<file path="src/rtl/up3_control.sv">
// up3 control unit: Moore sequencer for the two-byte fetch / decode / execute cycle.
// Strobes are decoded from the state register and the opcode latched in DECODE.
//
// state   | meaning
// --------+-----------------------------------------------
// IDLE    | waiting for run or a step pulse
// FETCH_U | read opcode byte into IR upper
// INC_U   | advance PC past opcode byte
// FETCH_L | read operand byte into IR lower
// INC_L   | advance PC past operand byte
// DECODE  | latch opcode; NOP/illegal retire here, HLT heads to HALT
// EXEC_A  | first execute cycle (LDA read, STA write, JMP/JZ load PC)
// EXEC_B  | LDA accumulator load
// HALT    | absorbing until reset
module up3_control (
   input  logic       i_clk,
   input  logic       i_reset,
   input  logic       i_run,
   input  logic       i_step,
   input  logic [7:0] i_opcode,
   input  logic       i_ac_zero,
   output logic       o_fetch,
   output logic       o_store_mem,
   output logic       o_incr_pc,
   output logic       o_load_pc,
   output logic       o_load_iru,
   output logic       o_load_irl,
   output logic       o_load_ac,
   output logic       o_halted,
   output logic       o_illegal,
   output logic [3:0] o_state,
   output logic [7:0] o_instr_count
);

   typedef enum logic [3:0] {
      S_IDLE    = 4'd0,
      S_FETCH_U = 4'd1,
      S_INC_U   = 4'd2,
      S_FETCH_L = 4'd3,
      S_INC_L   = 4'd4,
      S_DECODE  = 4'd5,
      S_EXEC_A  = 4'd6,
      S_EXEC_B  = 4'd7,
      S_HALT    = 4'd8
   } state_t;

   localparam logic [7:0] OP_NOP = 8'h00;
   localparam logic [7:0] OP_LDA = 8'h01;
   localparam logic [7:0] OP_STA = 8'h02;
   localparam logic [7:0] OP_JMP = 8'h03;
   localparam logic [7:0] OP_JZ  = 8'h04;
   localparam logic [7:0] OP_HLT = 8'hFF;

   state_t     r_state;
   logic [7:0] r_op_q;
   logic [7:0] r_instr_count;
   logic       r_illegal;
   state_t     w_retire_state;

   // Dropping run mid-instruction only takes effect at the retire boundary.
   assign w_retire_state = i_run ? S_FETCH_U : S_IDLE;

   always_ff @(posedge i_clk or negedge i_reset) begin
      if (!i_reset) begin
         r_state       <= S_IDLE;
         r_op_q        <= 8'h00;
         r_instr_count <= 8'h00;
         r_illegal     <= 1'b0;
      end else begin
         case (r_state)
            S_IDLE: begin
               if (i_run || i_step)
                  r_state <= S_FETCH_U;
            end
            S_FETCH_U: r_state <= S_INC_U;
            S_INC_U:   r_state <= S_FETCH_L;
            S_FETCH_L: r_state <= S_INC_L;
            S_INC_L:   r_state <= S_DECODE;
            S_DECODE: begin
               r_op_q <= i_opcode;
               if (i_opcode == OP_HLT) begin
                  r_state       <= S_HALT;
                  r_instr_count <= r_instr_count + 8'd1;
               end else if ((i_opcode == OP_LDA) || (i_opcode == OP_STA) ||
                            (i_opcode == OP_JMP) || (i_opcode == OP_JZ)) begin
                  r_state <= S_EXEC_A;
               end else begin
                  r_state       <= w_retire_state;
                  r_instr_count <= r_instr_count + 8'd1;
                  if (i_opcode != OP_NOP)
                     r_illegal <= 1'b1;
               end
            end
            S_EXEC_A: begin
               if (r_op_q == OP_LDA) begin
                  r_state <= S_EXEC_B;
               end else begin
                  r_state       <= w_retire_state;
                  r_instr_count <= r_instr_count + 8'd1;
               end
            end
            S_EXEC_B: begin
               r_state       <= w_retire_state;
               r_instr_count <= r_instr_count + 8'd1;
            end
            S_HALT:  r_state <= S_HALT;
            default: r_state <= S_IDLE;
         endcase
      end
   end

   always_comb begin
      o_fetch     = 1'b0;
      o_store_mem = 1'b0;
      o_incr_pc   = 1'b0;
      o_load_pc   = 1'b0;
      o_load_iru  = 1'b0;
      o_load_irl  = 1'b0;
      o_load_ac   = 1'b0;
      case (r_state)
         S_FETCH_U: begin
            o_fetch    = 1'b1;
            o_load_iru = 1'b1;
         end
         S_INC_U:   o_incr_pc = 1'b1;
         S_FETCH_L: begin
            o_fetch    = 1'b1;
            o_load_irl = 1'b1;
         end
         S_INC_L:   o_incr_pc = 1'b1;
         S_EXEC_A: begin
            case (r_op_q)
               OP_LDA:  o_fetch     = 1'b1;
               OP_STA:  o_store_mem = 1'b1;
               OP_JMP:  o_load_pc   = 1'b1;
               OP_JZ:   o_load_pc   = i_ac_zero;
               default: ;
            endcase
         end
         S_EXEC_B:  o_load_ac = 1'b1;
         default:   ;
      endcase
   end

   assign o_halted      = (r_state == S_HALT);
   assign o_illegal     = r_illegal;
   assign o_state       = r_state;
   assign o_instr_count = r_instr_count;

endmodule

</file>
<file path="config.mk">
export PLATFORM = ihp-sg13g2
export DESIGN_NAME = up3_control
export DESIGN_NICKNAME = d
export VERILOG_FILES = /design/src/rtl/up3_control.sv
export SDC_FILE = /design/constraint.sdc
export NUM_CORES = 1
export LEC_CHECK = 0
export ABC_AREA = 1
export BUFFER_PORTS_ARGS = -buffer_cell sg13g2_buf_2
export CAP_MARGIN = 15
export CELL_PAD_IN_SITES_DETAIL_PLACEMENT = 1
export CELL_PAD_IN_SITES_GLOBAL_PLACEMENT = 1
export CORE_MARGIN = 22
export CORE_UTILIZATION = 43
export CTS_CLUSTER_DIAMETER = 120
export DETAILED_ROUTE_END_ITERATION = 7
export GPL_TIMING_DRIVEN = 0
export HOLD_SLACK_MARGIN = 0.12
export PLACE_DENSITY_LB_ADDON = 0.1
export SLEW_MARGIN = 20
export SYNTH_ARGS = -nofsm -noshare
export SYNTH_HDL_FRONTEND = slang
export SYNTH_SLANG_ARGS = --single-unit
</file>
<file path="constraint.sdc">
create_clock -name i_clk -period 2.1 [get_ports i_clk]
set_input_delay 0.63 -clock i_clk [delete_from_list [all_inputs] [get_ports i_clk]]
set_output_delay 0.63 -clock i_clk [all_outputs]
set_load 0.05 [all_outputs]
</file>
== Word-level counts from Yosys, hierarchy flattened ==
Cells that the tools add are included.

* Bits in registers: 21
* Bits in latches: 0
* RAM bits: 0
* ROM bits: 0
* Bits of input ports: 13
* Output and inout port bits: 21
* Logic and storage cells: 58
* Memories: 0

* Add/sub/neg operators: 1
* $mul: 0
* Divide/modulo/power cells: 0
* Order comparisons: 0
* Eq/ne operators: 20
* Shift operators: 0
* Mux-type cells: 20
* Bitwise operators: 2
* Reductions and logical operators: 11

{| class="wikitable"
|+ Operators by type and width
! cell !! number
|-
| $pmux W4 S9 || 1
|-
| $eq A8 B2 Y1 const B || 4
|-
| $mux W8 || 3
|-
| $pmux W8 S3 || 1
|-
| $eq A4 B3 Y1 const B || 4
|-
| $eq A8 B1 Y1 const B || 2
|-
| $eq A8 B3 Y1 const B || 2
|-
| $mux W1 || 9
|-
| $add A8 B1 Y8 const B || 1
|-
| $eq A4 B2 Y1 const B || 2
|-
| $eq A8 B8 Y1 const B || 1
|-
| $mux W4 || 2
|-
| $reduce_bool A8 Y1 || 1
|-
| $mux W3 || 2
|-
| $eq A4 B1 Y1 const B || 1
|-
| $eq A4 B4 Y1 const B || 1
|-
| $logic_not A4 Y1 || 1
|-
| $logic_or A1 B1 Y1 || 4
|-
| $ne A2 B2 Y1 const B || 2
|-
| $pmux W1 S2 || 2
|-
| $reduce_and A4 Y1 || 1
|-
| $reduce_or A2 Y1 || 2
|-
| $ne A3 B3 Y1 const B || 1
|-
| $reduce_and A3 Y1 || 1
|-
| 2 further kinds || 3
|}

== Longest topological paths before layout ==
Gate-level depths: netlist of run 1.

* Depth in word-level cells: 7
* Gate-level depth with buffers: 10
* Gate-level depth less buffers: 9

== Least setup slack after synthesis of run 1 ==
Ideal clock, no wire load.

* Kind: flip-flop to output port
* Start: register r_state[2], in the netlist o_state[2]
* End: output port o_store_mem
* Arrival time: 1236 ps
* Data required time: 1470 ps
* Path slack: 234 ps
* Stages on the path, launching flop included: 7
* Path through: dfrbpq_1 inv_1 nor2_1 nand3_1 nor2_1 inv_1 nor3_1

* Cells in the longest elaborated chain, start to end: 2

{| class="wikitable"
|+ RTL lines
! what !! line !! RTL
|-
| start, declared || 54 || <nowiki>state_t r_state;</nowiki>
|-
| start signal, assigned || 88 || <nowiki>r_state <= w_retire_state;</nowiki>
|-
| start signal, assigned || 98 || <nowiki>r_state <= w_retire_state;</nowiki>
|-
| start signal, assigned || 103 || <nowiki>r_state <= w_retire_state;</nowiki>
|-
| $eq A4 B3 Y1 || 120 || <nowiki>case (r_state)</nowiki>
|-
| $mux W1 || 120 ||
|-
| end, declared || 23 || <nowiki>output logic o_store_mem,</nowiki>
|}

No other way between the ends.

== Final worst setup path of run 1 ==
* Start: register r_state[2], in the netlist o_state[2]
* End: output port o_fetch

* Cells in the longest elaborated chain, start to end: 3
* Elaborated cells on any way between the ends: 5
* Those cells by class: 3 x eq/ne; 1 x mux; 1 x reduce/logical

{| class="wikitable"
|+ RTL lines
! what !! line !! RTL
|-
| $eq A4 B2 Y1 or $eq A4 B1 Y1 (tied branches) || 120 ||
|-
| $reduce_or A2 Y1 (no source line) || - ||
|-
| $pmux W1 S2 (*) || 120 ||
|-
| end, declared || 22 || <nowiki>output logic o_fetch,</nowiki>
|}

Mark *: on every way between the ends. The rest lies on a longest branch, timed or not.

==> metrics.md, run 1 <==
| Metric | Value |
|---|---|
| TritonCTS clock tree | `done` |
| Comb pwr share | `36.5%` |
| DR pass1 iterations | `4` |
| # setup viols final | `0` |
| Final WL | `approximately 4700 um` |
| NetSw | `between 500 and 600 uW` |
| Synth top area cells | `dfrbpq_1 (48%), nand2_1 (11%), nor2_1 (5.8%), inv_1 (4.8%), o21ai_1 (4.2%)` |
| Fraction of layout cells with a size suffix above 1 | `between 20% and 30%` |
| Final setup margin | `0.182 ns` |
| Syn Nets | `roughly 160` |
| Placed inst area | `roughly 2500 um2` |
| Maximum buffer depth of the clock tree | `2` |
| Top cell type by total area after synthesis | `dfrbpq_1` |
| Crit-path cells | `inv_1, nor2_1, nand3_1, nor2_1, nand2_1, nand2_1, buf_2` |
| Main synth FF type | `dfrbpq_1` |
| Input/output buffers | `33` |
| Achievable Freq | `~520 MHz` |
| First-pass GRT wire length | `between 7000 and 8000 um` |
| Sw frac | `35.2%` |
| Drt first-iter violations | `55` |
| Metal3 wire len | `approximately 2000 um` |
| Worst-Margin Slew | `0.301 ns` |
| Clk_skew | `0.00339 ns` |
| Clock power frac | `11.9%` |
| Setup CP Type | `reg -> out` |
| CP Data Required Time | `around 1.5 ns` |
| Slew Viols, Final | `0` |
| Fin crit share | `between 90 and 100%` |
| Crit end category | `output port` |
| Worst setup SP type | `register` |
| Most frequent cells in the layout | `nand2_1 (33), buf_2 (33), inv_1 (22)` |
| Hold Fails Final Rpt | `0` |
| Clock transition at the registers of the reported paths | `approximately 0.040 ns` |
| Die footprint | `approximately 13000 um2` |
| Max cap viols | `0` |
| CTS H-tree lvls | `2` |
| Vias per cell | `between 5 and 6` |
| Post-CTS resize count | `0` |
| Via count | `between 1000 and 1500` |
| Mapped Area | `~2100 um2` |
| Gp weighted congestion | `roughly 0.51` |
| Largest net degree at the start of global routing | `9` |
| FF-to-FF setup slack | `~0.53 ns` |
| GRT Resource Usage Total | `around 5.2%` |
| # Taps | `0` |
| P&R area growth vs syn | `19.8%` |
| # diodes | `0` |
| Finished Core Util | `around 54%` |
| Die Span Y | `about 110 um` |
| Placed insts | `between 150 and 200` |
| Max_slew headroom | `between 80% and 90%` |
| Starting Density | `between 40% and 50%` |
| Fin cells | `just under 200` |
| Cell area power density | `619 nW/um2` |
| Root buffer cell | `buf_4` |
| Register area | `a little over 1000 um2` |
| Row count | `18` |
| Num ports | `34` |
| Slowest stage cell, crit path | `dfrbpq_1` |
| Setup WS pre-CTS | `between 0.3 and 0.4 ns` |
| Die Width | `115 um` |
| Sink Count | `21` |
| Worst vdd ir | `between 5000 and 6000 uV` |
| Worst EP arrival | `1.29 ns` |
| Multi-input logic area | `between 900 and 1000 um2` |
| Max-fanout violation count | `0` |
| Pint | `roughly 1000 uW` |
| CP Buf/Inv Count | `2` |
| Netlist cell types | `23` |
| Post-Syn Instances | `~150` |
| Crit Path Max Fanout | `6` |
| GRT overflow | `0` |
| Post-route cell area | `about 2600 um2` |
| RSZ-0062 raised after global routing | `no` |
| Initial antenna violation count | `0` |
| Syn_area_per_cell | `about 14 um2` |
| TritonCTS Buffers | `5` |
| Hold Crit Class | `reg -> reg` |
| DRC Markers | `0` |
| Slowest Stage Delay on Critical Path | `between 0.2 and 0.3 ns` |
| Register bit total from synthesis | `21` |
| Sum Neg Setup Slack | `0 ns` |
| Seq/Total Area, Yosys | `roughly 48%` |
| Core Footprint | `around 4800 um2` |
| Sequential power share | `51.5%` |
| Top delay family on crit path | `simple AND/OR/NAND/NOR gates` |
| Metal4 WL | `between 10 and 15 um` |
| Vias in the first global route | `around 1100` |
| Outcome | `complete, no violations` |
| Static Leak | `~0.13 uW` |
| Fillers | `344` |
| Antenna Nets Post-Route | `0` |
| Nets | `a little over 200` |
| Cts hold-fix bufs | `0` |
| Post-layout min period | `approximately 1.9 ns` |
| Postcts setup bufs | `0` |
| Clock Latency Late Sink | `0.19 ns` |
| Wl on Metal2 | `2720 um` |
| DPL Wire Length | `between 3000 and 4000 um` |
| Top cell type's share of synthesized area | `48.0%` |
| Yosys warns | `1` |
| Wire per inst | `24.1 um` |
[power groups by stage]
stage	clock, uW	sequential [uW]	combinational (uW)
floorplan	0	918	313
global placement	0	816	563
detailed placement	0	826	584
CTS	196	819	589
global route	210	834	632
finish	190	819	581
[kinds of logic after synthesis]
family	after synthesis	share of synthesized area, %
xor gates and xnor gates	8	5.41
AOI/OAI and AO/OA	16	6.94
and+or+nand+nor	79	30.3
muxes	2	1.69
buffers and inverters	23	7.70
DFF	21	48.0
[path summary, 6_finish.rpt]
kind	end	start	cells after the start
setup / recovery	o_fetch	o_state[2]	7
hold / removal	o_illegal	o_illegal	1
setup reg to reg	o_instr_count[4]	o_state[2]	11
hold reg to reg	o_illegal	o_illegal	1
max in group asynchronous	o_state[0]	i_reset	2
min in group asynchronous	o_state[2]	i_reset	2
[synth_stat cells (3+ instances only)]
cell type	instances
xnor2_1	6
a21oi_1	5
dfrbpq_1	21
nand3_1	8
nand4_1	3
nand2_1	33
o21ai_1	10
inv_1	19
nor2_1	17
nand2b_1	3
nor3_1	8
[per-stage QoR]
step                hold WS, ns  total power, uW
floorplan                 0.281             1230
global placement          0.273             1380
detailed placement        0.279             1410
CTS                       0.291             1600
global route              0.307             1680
finish                    0.289             1590
[flip-flops by register name (all words and copies together), names as in the netlist]
register       count
r_op_q             8
o_instr_count      8
o_illegal          1
o_state            4
[routing by layer]
metal	share of wire [%]	track usage (%)	up-vias
Metal2	58	14.1	508
Metal1	-	-	584
Metal3	42	7.75	14
Metal4	0.25	0	0
Metal5	0	0	-
[layout make-up]
type                            count  area share, %
Buffer                              3           2.12
Clock buffer                        5           2.82
Clock inverter                      3          0.636
Inverter                           20           4.31
Multi-Input combinational cell    105           37.0
Sequential cell                    21           40.0
Timing Repair Buffer               38           13.1
Note: power is estimated with default switching activity, not from simulation.
==> run 2: changes to the inputs <==
--- a/config.mk
+++ b/config.mk
@@ -5,13 +5,12 @@
 export SDC_FILE = /design/constraint.sdc
 export NUM_CORES = 1
 export LEC_CHECK = 0
-export ABC_AREA = 1
 export BUFFER_PORTS_ARGS = -buffer_cell sg13g2_buf_2
 export CAP_MARGIN = 15
 export CELL_PAD_IN_SITES_DETAIL_PLACEMENT = 1
 export CELL_PAD_IN_SITES_GLOBAL_PLACEMENT = 1
 export CORE_MARGIN = 22
-export CORE_UTILIZATION = 43
+export CORE_UTILIZATION = 44
 export CTS_CLUSTER_DIAMETER = 120
 export DETAILED_ROUTE_END_ITERATION = 7
 export GPL_TIMING_DRIVEN = 0
==> run 2 against run 1 <==
First-iteration DRC count fell by 45%. Register-to-register slack improved by 0.12 ns. Die area fell by 4.5%. Critical path depth fell by 1. Utilization rose by 2.6 points. Sequential share of layout area rose by 1.8 points. Clock-buffer cell count did not move. Highest routed layer unchanged. Final area fell by 4.3%. Cell count fell by 17%. Sequential power rose by 1%. Critical path type unchanged. Largest power group unchanged.
==> metrics.md, run 2 <==
| Metric | Value |
|---|---|
| Slew Viols, Final | `0` |
| Achievable Freq | `515 MHz` |
| CTS H-tree lvls | `2` |
| Nets | `roughly 170` |
| Largest net degree at the start of global routing | `9` |
| Top delay family on crit path | `simple AND/OR/NAND/NOR gates` |
| Starting Density | `between 40% and 50%` |
| Hold Crit Class | `reg -> reg` |
| DR pass1 iterations | `4` |
| Yosys warns | `1` |
| Synth top area cells | `dfrbpq_1 (51%), mux2_1 (5.4%), xnor2_1 (5.0%), nand2_1 (4.6%), nand4_1 (3.2%)` |
| Main synth FF type | `dfrbpq_1` |
| Wl on Metal2 | `2410 um` |
| DRC Markers | `0` |
| Clock transition at the registers of the reported paths | `0.07 ns` |
| Total power draw | `between 1500 and 2000 uW` |
| Input/output buffers | `33` |
| Clk_skew | `around 0.0064 ns` |
| Metal4 WL | `roughly 13 um` |
| Slowest stage cell, crit path | `dfrbpq_1` |
| Crit path from | `o_state[1]` |
| Clock Latency Late Sink | `~0.20 ns` |
| Metal3 wire len | `between 1500 and 2000 um` |
| Crit end category | `output port` |
| Num ports | `34` |
| Top cell type's share of synthesized area | `about 51%` |
| FF-to-FF setup slack | `0.65 ns` |
| Max_slew headroom | `90.1%` |
| Die Width | `roughly 110 um` |
| Root buffer cell | `buf_2` |
| Maximum buffer depth of the clock tree | `2` |
| Initial antenna violation count | `0` |
| Final WL | `about 4300 um` |
| CP most frequent cell | `buf_4` |
| Post-layout min period | `slightly below 2 ns` |
| Wire per inst | `between 20 and 30 um` |
| Fillers | `roughly 310` |
| First-pass GRT wire length | `approximately 6700 um` |
| GRT Resource Usage Total | `4.94%` |
| Crit-path cells | `buf_4, buf_1, nor2b_1, nand4_1, nor4_2, buf_4` |
| Static Leak | `about 0.11 uW` |
| Slowest Stage Delay on Critical Path | `approximately 0.2 ns` |
| P&R area growth vs syn | `20.9%` |
| Most frequent cells in the layout | `buf_2 (38), dfrbpq_1 (21), nand2_1 (13)` |
| Die footprint | `12500 um2` |
| Die Span Y | `about 110 um` |
| # diodes | `0` |
| Mapped Area | `~2000 um2` |
| Top cell type by total area after synthesis | `dfrbpq_1` |
| Syn_area_per_cell | `~18 um2` |
| # Taps | `0` |
| TritonCTS clock tree | `done` |
| CP Data Required Time | `between 1 and 1.5 ns` |
| Postcts setup bufs | `0` |
| # setup viols final | `0` |
| Fin crit share | `~90%` |
| Gp weighted congestion | `roughly 0.5` |
| Drt first-iter violations | `30` |
| Worst setup SP type | `register` |
| Reg2reg start | `o_state[0]` |
| Worst EP arrival | `around 1.3 ns` |
| Vias per cell | `5.75` |
| Sink Count | `21` |
| Core Footprint | `4350 um2` |
| RSZ-0062 raised after global routing | `no` |
| Antenna Nets Post-Route | `0` |
| Via count | `932` |
| Worst vdd ir | `~4500 uV` |
| Register area | `a little over 1000 um2` |
| GRT overflow | `0` |
| Hold path start | `o_instr_count[7]` |
| Crit Path Max Fanout | `8` |
| Max cap viols | `0` |
| Setup CP Type | `reg -> out` |
| Most common cell after layout, fill and taps aside | `buf_2` |
| Fraction of layout cells with a size suffix above 1 | `between 20 and 30%` |
| Vias in the first global route | `~1000` |
| Fin cells | `162` |
| Cell area power density | `around 650 nW/um2` |
| Register bit total from synthesis | `21` |
| Seq/Total Area, Yosys | `approximately 51%` |
| Multi-input logic area | `approximately 900 um2` |
| Syn Nets | `128` |
| Post-Syn Instances | `roughly 120` |
| TritonCTS Buffers | `5` |
| CP Buf/Inv Count | `3` |
| Row count | `17` |
| DPL Wire Length | `~3500 um` |
| Worst-Margin Slew | `between 0.2 and 0.25 ns` |
| Netlist cell types | `27` |
| Sum Neg Setup Slack | `0 ns` |
| Post-synth top cells | `dfrbpq_1 (21), nand2_1 (13), inv_1 (7), nor2_1 (7), xnor2_1 (7)` |
| Count leader, synth | `dfrbpq_1` |
| Outcome | `complete, no violations` |
| Max-fanout violation count | `0` |
| Hold Fails Final Rpt | `0` |
| Placed insts | `between 150 and 200` |
[run 2: changes by cell type in the layout (fill, tap and decap cells not counted), moves of 5 or more]
cell     change
nand2_1     -20
nor3_1       -8
nor2_1      -10
buf_2        +5
inv_1       -12
[run 2: path summary, 6_finish.rpt]
kind / endpoint / depth (start not counted)
setup reg to reg: r_op_q[4] / 7
hold / removal: o_instr_count[7] / 1
max in group asynchronous: o_instr_count[5] / 3
hold reg to reg: o_instr_count[7] / 1
setup / recovery: o_store_mem / 6
min in group asynchronous: o_instr_count[7] / 2
[run 2: timing repair]
item	4_1_cts	5_1_grt
hold buffers	0	0
resized for setup	0	3
setup endpoints to repair	0	1
[run 2: kinds of logic after synthesis]
group / synth area share (%)
compound gates: 6.60
flops: 50.6
mux: 5.35
simple gates: 25.0
buf+inv: 6.07
xor+xnor: 6.42
[run 2: cell type report]
type	instances	area share, %
plain buffers	5	3.47
inverters	7	1.55
clock buffers	5	1.85
repair buffers	39	14.2
flip-flops and latches	21	41.8
clock inverters	3	0.664
multi-input cells	82	36.5
[run 2: metrics by stage]
step | hold slack [ns] | instance area (um2) | util [%] | worst slack (ns)
finish | 0.288 | 2460 | 56.5 | 0.157
global route | 0.313 | 2460 | 56.5 | 0.0349
CTS | 0.294 | 2440 | 56.1 | 0.0799
detailed placement | 0.272 | 2380 | 54.7 | 0.326
global placement | 0.270 | 2330 | 53.7 | 0.379
floorplan | 0.299 | 2030 | - | 0.0477
[run 2: metal layers]
layer	part of all wire [%]	GRT usage [%]
Metal5	0	0
Metal3	43	7.41
Metal4	0.30	0
Metal2	56	13.1
[run 2: power breakdown]
group,switching (uW),internal [uW],total [uW]
clock,88.8,51.9,141
sequential,79.5,748,828
combinational,384,256,640
[run 2: worst register-to-register path, stage by stage, from the launching register on]
cell      delay [ns]
dfrbpq_1        0.21
buf_8           0.08
buf_1           0.15
nor2b_1         0.16
nor2b_2         0.20
buf_2           0.13
buf_1           0.20
mux2_1          0.21
